`src/rtl/fb_mem_arbiter.sv`:
```
// Frame-buffer memory arbiter: scan-out has strict priority, usb/dbg share the rest round-robin.
// Read data returns to its owner through a tagged pipeline matched to the memory latency.
module fb_mem_arbiter #(
  parameter int unsigned ADDR_W     = 16,
  parameter int unsigned DATA_W     = 8,
  parameter int unsigned MEM_LAT    = 2,
  parameter int unsigned STARVE_MAX = 64
) (
  input  logic              clk,
  input  logic              rst,
  input  logic              sc_req,
  input  logic [ADDR_W-1:0] sc_addr,
  output logic              sc_gnt,
  output logic              sc_rvalid,
  output logic [DATA_W-1:0] sc_rdata,
  input  logic              usb_req,
  input  logic [ADDR_W-1:0] usb_addr,
  input  logic [DATA_W-1:0] usb_wdata,
  output logic              usb_gnt,
  input  logic              dbg_req,
  input  logic              dbg_we,
  input  logic [ADDR_W-1:0] dbg_addr,
  input  logic [DATA_W-1:0] dbg_wdata,
  output logic              dbg_gnt,
  output logic              dbg_rvalid,
  output logic [DATA_W-1:0] dbg_rdata,
  output logic              mem_en,
  output logic              mem_we,
  output logic [ADDR_W-1:0] mem_addr,
  output logic [DATA_W-1:0] mem_wdata,
  input  logic [DATA_W-1:0] mem_rdata,
  output logic              starve
);

  localparam int unsigned CntW = $clog2(STARVE_MAX + 1);
  localparam logic [CntW-1:0] CntMax = CntW'(STARVE_MAX);

  typedef enum logic {RrUsb, RrDbg} rr_e;
  typedef enum logic {OwnSc, OwnDbg} own_e;

  rr_e               rr_q, rr_d;
  logic              iss_en_d, iss_we_d;
  logic [ADDR_W-1:0] addr_d;
  logic [DATA_W-1:0] wdata_d;
  logic              rd_v_d, iss_v_q;
  own_e              rd_own_d, iss_own_q;
  logic [MEM_LAT-1:0] tag_v_q;
  own_e              tag_own_q [MEM_LAT];
  logic              end_v;
  own_e              end_own;
  logic [CntW-1:0]   usb_cnt_q, usb_cnt_d, dbg_cnt_q, dbg_cnt_d;
  logic              starve_d;

  // Grant is purely combinational; reset suppresses every grant.
  always_comb begin
    sc_gnt  = 1'b0;
    usb_gnt = 1'b0;
    dbg_gnt = 1'b0;
    if (!rst) begin
      if (sc_req) begin
        sc_gnt = 1'b1;
      end else if (usb_req && (!dbg_req || rr_q == RrUsb)) begin
        usb_gnt = 1'b1;
      end else if (dbg_req) begin
        dbg_gnt = 1'b1;
      end
    end
  end

  always_comb begin
    rr_d     = rr_q;
    iss_en_d = sc_gnt | usb_gnt | dbg_gnt;
    iss_we_d = usb_gnt | (dbg_gnt & dbg_we);
    addr_d   = mem_addr;
    wdata_d  = mem_wdata;
    rd_v_d   = sc_gnt | (dbg_gnt & ~dbg_we);
    rd_own_d = dbg_gnt ? OwnDbg : OwnSc;
    if (sc_gnt) begin
      addr_d = sc_addr;
    end else if (usb_gnt) begin
      addr_d  = usb_addr;
      wdata_d = usb_wdata;
      rr_d    = RrDbg;
    end else if (dbg_gnt) begin
      addr_d = dbg_addr;
      if (dbg_we) wdata_d = dbg_wdata;
      rr_d = RrUsb;
    end
  end

  always_comb begin
    usb_cnt_d = '0;
    dbg_cnt_d = '0;
    if (usb_req && !usb_gnt) begin
      usb_cnt_d = (usb_cnt_q == CntMax) ? usb_cnt_q : usb_cnt_q + 1'b1;
    end
    if (dbg_req && !dbg_gnt) begin
      dbg_cnt_d = (dbg_cnt_q == CntMax) ? dbg_cnt_q : dbg_cnt_q + 1'b1;
    end
    starve_d = starve | (usb_cnt_d == CntMax) | (dbg_cnt_d == CntMax);
  end

  assign end_v   = tag_v_q[MEM_LAT-1];
  assign end_own = tag_own_q[MEM_LAT-1];

  always_ff @(posedge clk) begin
    if (rst) begin
      rr_q       <= RrUsb;
      mem_en     <= 1'b0;
      mem_we     <= 1'b0;
      mem_addr   <= '0;
      mem_wdata  <= '0;
      iss_v_q    <= 1'b0;
      iss_own_q  <= OwnSc;
      tag_v_q    <= '0;
      for (int i = 0; i < MEM_LAT; i++) tag_own_q[i] <= OwnSc;
      sc_rvalid  <= 1'b0;
      dbg_rvalid <= 1'b0;
      sc_rdata   <= '0;
      dbg_rdata  <= '0;
      usb_cnt_q  <= '0;
      dbg_cnt_q  <= '0;
      starve     <= 1'b0;
    end else begin
      rr_q      <= rr_d;
      mem_en    <= iss_en_d;
      mem_we    <= iss_we_d;
      mem_addr  <= addr_d;
      mem_wdata <= wdata_d;
      // Tag stage iss_* rides alongside mem_en; the MEM_LAT stages follow the memory.
      iss_v_q   <= rd_v_d;
      iss_own_q <= rd_own_d;
      tag_v_q[0]   <= iss_v_q;
      tag_own_q[0] <= iss_own_q;
      for (int i = 1; i < MEM_LAT; i++) begin
        tag_v_q[i]   <= tag_v_q[i-1];
        tag_own_q[i] <= tag_own_q[i-1];
      end
      sc_rvalid  <= end_v && (end_own == OwnSc);
      dbg_rvalid <= end_v && (end_own == OwnDbg);
      if (end_v && end_own == OwnSc) sc_rdata <= mem_rdata;
      if (end_v && end_own == OwnDbg) dbg_rdata <= mem_rdata;
      usb_cnt_q <= usb_cnt_d;
      dbg_cnt_q <= dbg_cnt_d;
      starve    <= starve_d;
    end
  end

endmodule
```
`config.mk`:
```
export PLATFORM = asap7
export DESIGN_NAME = fb_mem_arbiter
export DESIGN_NICKNAME = d
export VERILOG_FILES = /design/src/rtl/fb_mem_arbiter.sv
export SDC_FILE = /design/constraint.sdc
export NUM_CORES = 1
export LEC_CHECK = 0
export BUFFER_PORTS_ARGS = -buffer_cell BUFx2_ASAP7_75t_R
export CORE_MARGIN = 1.2
export CORE_UTILIZATION = 50
export CORNER = TC
export CTS_BUF_LIST = BUFx2_ASAP7_75t_R BUFx4_ASAP7_75t_R BUFx8_ASAP7_75t_R
export CTS_CLUSTER_DIAMETER = 5
export DETAILED_ROUTE_END_ITERATION = 7
export PLACE_DENSITY = 0.8
export SYNTH_ARGS = -nofsm -noshare
export SYNTH_HDL_FRONTEND = slang
export SYNTH_SLANG_ARGS = --single-unit
```
`constraint.sdc`:
```
# times in ps, capacitances in fF
create_clock -name clk -period 365 [get_ports clk]
set_clock_uncertainty 20 [all_clocks]
set_input_delay 18.25 -clock clk [delete_from_list [all_inputs] [get_ports clk]]
set_output_delay 18.25 -clock clk [all_outputs]
set_load 1 [all_outputs]
```
After elaboration in Yosys (flattened, before gate mapping)

Memories as Yosys holds them, arrays and structs flattened.
Index checks and enable logic that the tools add are counted.

Bits of input ports: 78
Output and inout port bits: 48
Register bits: 64
Logic and storage cells: 77
RAM bits: 2
Memories kept: 1

Reductions and logical operators: 14
Add/subtract/negate cells: 2
Bitwise operators: 14
Mux-type cells: 27
Equality and inequality tests: 4

Memories:

| name      | depth | bits a word | rd ports | clocked after Yosys merged registers in | write ports | RTL line | source |
|---|---|---|---|---|---|---|---|
| tag_own_q | 2     | 1           | 2        | 0                                       | 2           | 48       | `own_e tag_own_q [MEM_LAT];` |

Operators by type and width:

| cell                  | count |
|---|---|
| $mux W16              | 3 |
| $eq A7 B7 Y1 const B  | 4 |
| $mux W7               | 4 |
| $mux W8               | 3 |
| $mux W1               | 17 |
| $add A7 B1 Y7 const B | 2 |
| $or A1 B1 Y1          | 8 |
| $logic_and A1 B1 Y1   | 5 |
| $not A1 Y1            | 4 |
| $reduce_bool A2 Y1    | 2 |
| $logic_not A1 Y1      | 3 |
| $reduce_and A3 Y1     | 1 |
| $reduce_bool A3 Y1    | 1 |
| $and A1 B1 Y1         | 2 |
| $reduce_and A2 Y1     | 1 |
| $logic_or A1 B1 Y1    | 1 |

Logic depth before layout (Yosys ltp)

Depth after elaboration: 12
Gate-level depth with buffers: 9
Gate-level depth less buffers: 6

Least setup slack after synthesis

No wires, ideal clock.

Path type: flip-flop to flip-flop
Start: register rr_q
End: register mem_addr[10]
Cell stages (with the launch flop): 8
Path slack: 97.8 ps
Path buffers: 2
Clock period less this slack: 267.2 ps
Arrival time: 229.3 ps
Setup time: 18.0 ps
Data required time: 327.0 ps
Cell sequence: DFFHQNx1 > INVx1 > AO211x2 > BUFx6f > BUFx3 > NAND2x1 > AOI21x1 > OA21x2

Word-level cells in the longest chain between the ends: 8
Elaborated cells on any way between the ends: 12
Classes of those cells: 8 x mux; 1 x bitwise; 3 x reduce/logical

RTL lines:

| element                  | RTL line | source |
|---|---|---|
| start: declaration       | 41       | `rr_e rr_q, rr_d;` |
| start signal: assignment | 108      | `rr_q <= RrUsb;` |
| start signal: assignment | 125      | `rr_q <= rr_d;` |
| $not A1 Y1 (*)           | 62       | `end else if (usb_req && (!dbg_req \|\| rr_q == RrUsb)) begin` |
| $logic_or A1 B1 Y1 (*)   | 62       |  |
| $logic_and A1 B1 Y1 (*)  | 62       |  |
| $mux W1                  | 62       |  |
| $mux W1                  | 60       | `if (sc_req) begin` |
| $mux W1                  | 59       | `if (!rst) begin` |
| $mux W16                 | 80       | `end else if (usb_gnt) begin` |
| $mux W16                 | 78       | `if (sc_gnt) begin` |
| end signal: assignment   | 128      | `mem_addr <= addr_d;` |
| end: declaration         | 29       | `output logic [ADDR_W-1:0] mem_addr,` |

Every way passes the cells marked *; elsewhere a longest branch is shown, timed or not.
A chain may end at the register's enable or synchronous reset.

Final worst setup path

Start: register rr_q
End: output port usb_gnt

Word-level cells in the longest chain between the ends: 6

RTL lines:

| element             | RTL line | source |
|---|---|---|
| $not A1 Y1          | 62       |  |
| $logic_or A1 B1 Y1  | 62       |  |
| $logic_and A1 B1 Y1 | 62       |  |
| $mux W1             | 62       |  |
| $mux W1             | 60       |  |
| $mux W1             | 59       |  |
| end: declaration    | 19       | `output logic usb_gnt,` |

No other way between the ends.

==> summary.txt <==
GRT
  – Vias in the first global route: approximately 4300
  – Largest net degree at the start of global routing: 45
  – Grt ovf: 0
  – GRT Total Usage: 9.65%
  – First-pass GRT wire length: between 1500 and 2000 um

Finish
  – Design Area, Final: around 68 um^2
  – Share of layout cells above drive strength 1: 58.1%
  – Area Overhead vs Synth: 45.8%
  – Multi-input gate area: 23.0 um^2
  – N_diodes: 0
  – Fin cells: just over 700
  – Register area: 19.2 um^2
  – FILL cells: between 400 and 500
  – Nets: between 700 and 800

Synth
  – Area leader, netlist: DFFHQNx1
  – Top cells by count, synth: DFFHQNx1 (66), INVx1 (54), NAND2x1 (45)
  – Synth unique cells: 31
  – Ys async rst share: 0%
  – Syn_area_per_cell: 0.125 um^2
  – Top cells by area, synth: DFFHQNx1 (41%), NAND2x1 (8.4%), OA211x2 (6.7%)
  – Yosys reg bits: 66
  – Share of the synthesized area in the top cell type: between 40% and 50%
  – Seq/Total Area, Yosys: 41.2%
  – Syn. warnings: 1
  – Synth Instances: approximately 370
  – Syn_nets: 451
  – Count leader, synth: DFFHQNx1
  – Ys flop type: DFFHQNx1
  – Synthesized area: 46.8 um^2

Worst hold path
  – Worst hold path type: in -> reg

Route
  – Via count: about 4300
  – Drt pass-1 iters: 4
  – Routed Wire Length: 1170 um
  – Wirelength per Cell: 1.64 um
  – Antenna viol nets, final: 0
  – Initial DRC count: a little under 80
  – Vias per cell: roughly 6
  – Drt drc: 0

CTS
  – Reg clk slew, reported paths: approximately 38 ps
  – Post-CTS setup buffer count: 0
  – Inserted Clock Buffers: 9
  – CTS max path bufs: 2
  – Clock root buffer: BUFx2
  – TritonCTS clock tree: done
  – Cts repair resizes: 0
  – Sink Count: 66
  – Htree depth: 3
  – Clk Latency, worst-skew pair: approximately 66 ps

Floorplan
  – Initial core utilization: slightly above 50%
  – Die height: 12.1 um
  – Io pins: 126
  – Die W: about 12 um
  – Rows: 35
  – Core Area: 90.8 um^2
  – Die ar.: approximately 150 um^2

Power and ir drop
  – Pint: between 300 and 400 uW
  – Sw Share: a little under a third
  – Leakage power: about 63 nW
  – PwrDens: 6680 mW/mm^2
  – Sequential fraction of design power: approximately 50%
  – Peak VDD IR: between 2 and 2.5 mV
  – NetSw: between 100 and 150 uW
  – Clk network pwr share: 27.4%
  – Comb power frac: 22.5%

STA
  – Final period util: approximately nine tenths
  – # setup viols final: 0
  – Final hold viol count: 0
  – Unrepaired setup endpoints after global routing: no
  – Fin. max-slew vios: 0
  – Tmin final: between 300 and 400 ps
  – Fmax: roughly 3.0 GHz
  – Slew HR: 64.0%
  – Fin Setup TNS: 0 ps
  – Worst Tran Pin Value: roughly 120 ps

Placement
  – Post-DP HPWL: ~770 um
  – GPL Wtd Cong: roughly 0.56
  – Placed Area: 56.3 um^2
  – Placed cells: 553
  – Port buffer count: 125

Job
  – Max-cap viol count: 0

Worst setup path
  – Crit end category: primary output
  – Crit-path max FO: 25
  – Critical Path RT: roughly 330 ps
  – Critical path startpoint category: flop
  – Setup Crit Path Kind: reg -> out
  – Arr. time, crit path: slightly below 300 ps

Status
  – Outcome: finished clean
==> path summary, 6_finish.rpt <==
path / startpoint / to / slack, ps / cells after the start
worst max-delay path: rr_q / usb_gnt / 37 / 4
worst min-delay path: dbg_wdata[5] / mem_wdata[5] / 2 / 4
worst max register to register: rr_q / mem_addr[10] / 39 / 8
worst min register to register: iss_own_q / tag_own_q[0][0] / 23 / 1
==> sequential cells by signal, summed over array words and instances, names as in the netlist <==
| register | count |
|---|---|
| sc_rvalid | 1 |
| mem_wdata | 8 |
| sc_rdata | 8 |
| dbg_rvalid | 1 |
| iss_v_q | 1 |
| mem_en | 1 |
| usb_cnt_q | 7 |
| rr_q | 1 |
| tag_own_q | 2 |
| iss_own_q | 1 |
| dbg_cnt_q | 7 |
| mem_we | 1 |
| dbg_rdata | 8 |
| tag_v_q | 2 |
| starve | 1 |
| mem_addr | 16 |
==> power by group through the flow <==
stage	logic, mW	clock network, mW	registers, mW
final	0.102	0.125	0.228
after global routing	0.107	0.132	0.229
after CTS	0.0963	0.126	0.228
after detailed placement	0.0750	0	0.238
after global placement	0.0745	0	0.238
after floorplan	0.0491	0	0.237
==> stage by stage <==
| stage | setup WS, ps | total power [mW] | hold slack [ps] | util [%] |
|---|---|---|---|---|
| 6_report | 37.0 | 0.455 | 1.83 | 75.1 |
| 5_1_grt | 24.5 | 0.468 | 0.428 | 75.1 |
| 4_1_cts | 39.8 | 0.450 | -13.0 | 72.6 |
| 3_5_place_dp | 69.9 | 0.313 | 29.2 | 62.0 |
| 3_3_place_gp | 78.2 | 0.312 | 27.9 | 62.0 |
| 2_1_floorplan | 97.8 | 0.286 | 12.9 | - |
==> layer usage <==
layer / GRT usage, % / up-vias / routed length (um) / share of wire (%)
M7: 0 / - / 0 / 0
M6: 0 / 0 / 0 / 0
M5: 5.13 / 0 / 89 / 7.6
M4: 3.00 / 96 / 104 / 8.9
M3: 19.9 / 276 / 586 / 50
M2: 19.1 / 2171 / 390 / 33
M1: - / 1747 / - / -
==> cell families (layout without fill, tap and decap cells) <==
kind of cell	count (synthesis)	after routing	share of synthesized area, %
simple gates	133	133	26.0
compound gates	94	94	21.5
buf+inv	75	346	9.57
xor+xnor	5	5	1.71
flops	66	66	41.2
==> layout by cell type (no fill, tap or decap) <==
cell type,n
BUFx2,279
DFFHQNx1,66
INVx1,54
NAND2x1,45
OA211x2,27
AO21x1,26
AND2x2,23
NOR2x1,23
OA21x2,19
AOI21x1,16
OR3x1,14
AND3x1,11
OR2x2,4
AND4x1,4
OAI21x1,4
XOR2x2,4
BUFx3,4
INVx4,2
INVx2,2
AND2x4,2
OR5x1,2
NAND3x1,2
INVx6,2
INVx5,2
AO211x2,1
NAND2x2,1
OR4x1,1
NOR3x1,1
XNOR2x2,1
AO221x1,1
INVx3,1
==> area by class of cell <==
class / count / share of cell area (%)
Clock inverter: 7 / 0.962
Sequential cell: 66 / 28.2
Multi-Input combinational cell: 232 / 33.8
Clock buffer: 9 / 0.962
Tap cell: 70 / 2.99
Inverter: 56 / 3.68
Timing Repair Buffer: 274 / 29.4
==> critical path, cell delays in order (launching register included) <==
cell      delay [ps]
DFFHQNx1          67
INVx1             27
AO211x2           53
INVx4             38
BUFx2             34
==> timing repair <==
action / 4_1_cts / 5_1_grt
hold buffers: 115 / 30
hold endpoints to repair: 61 / 15
setup endpoints to repair: 0 / 0
Note: power is estimated with default switching activity, not from simulation.
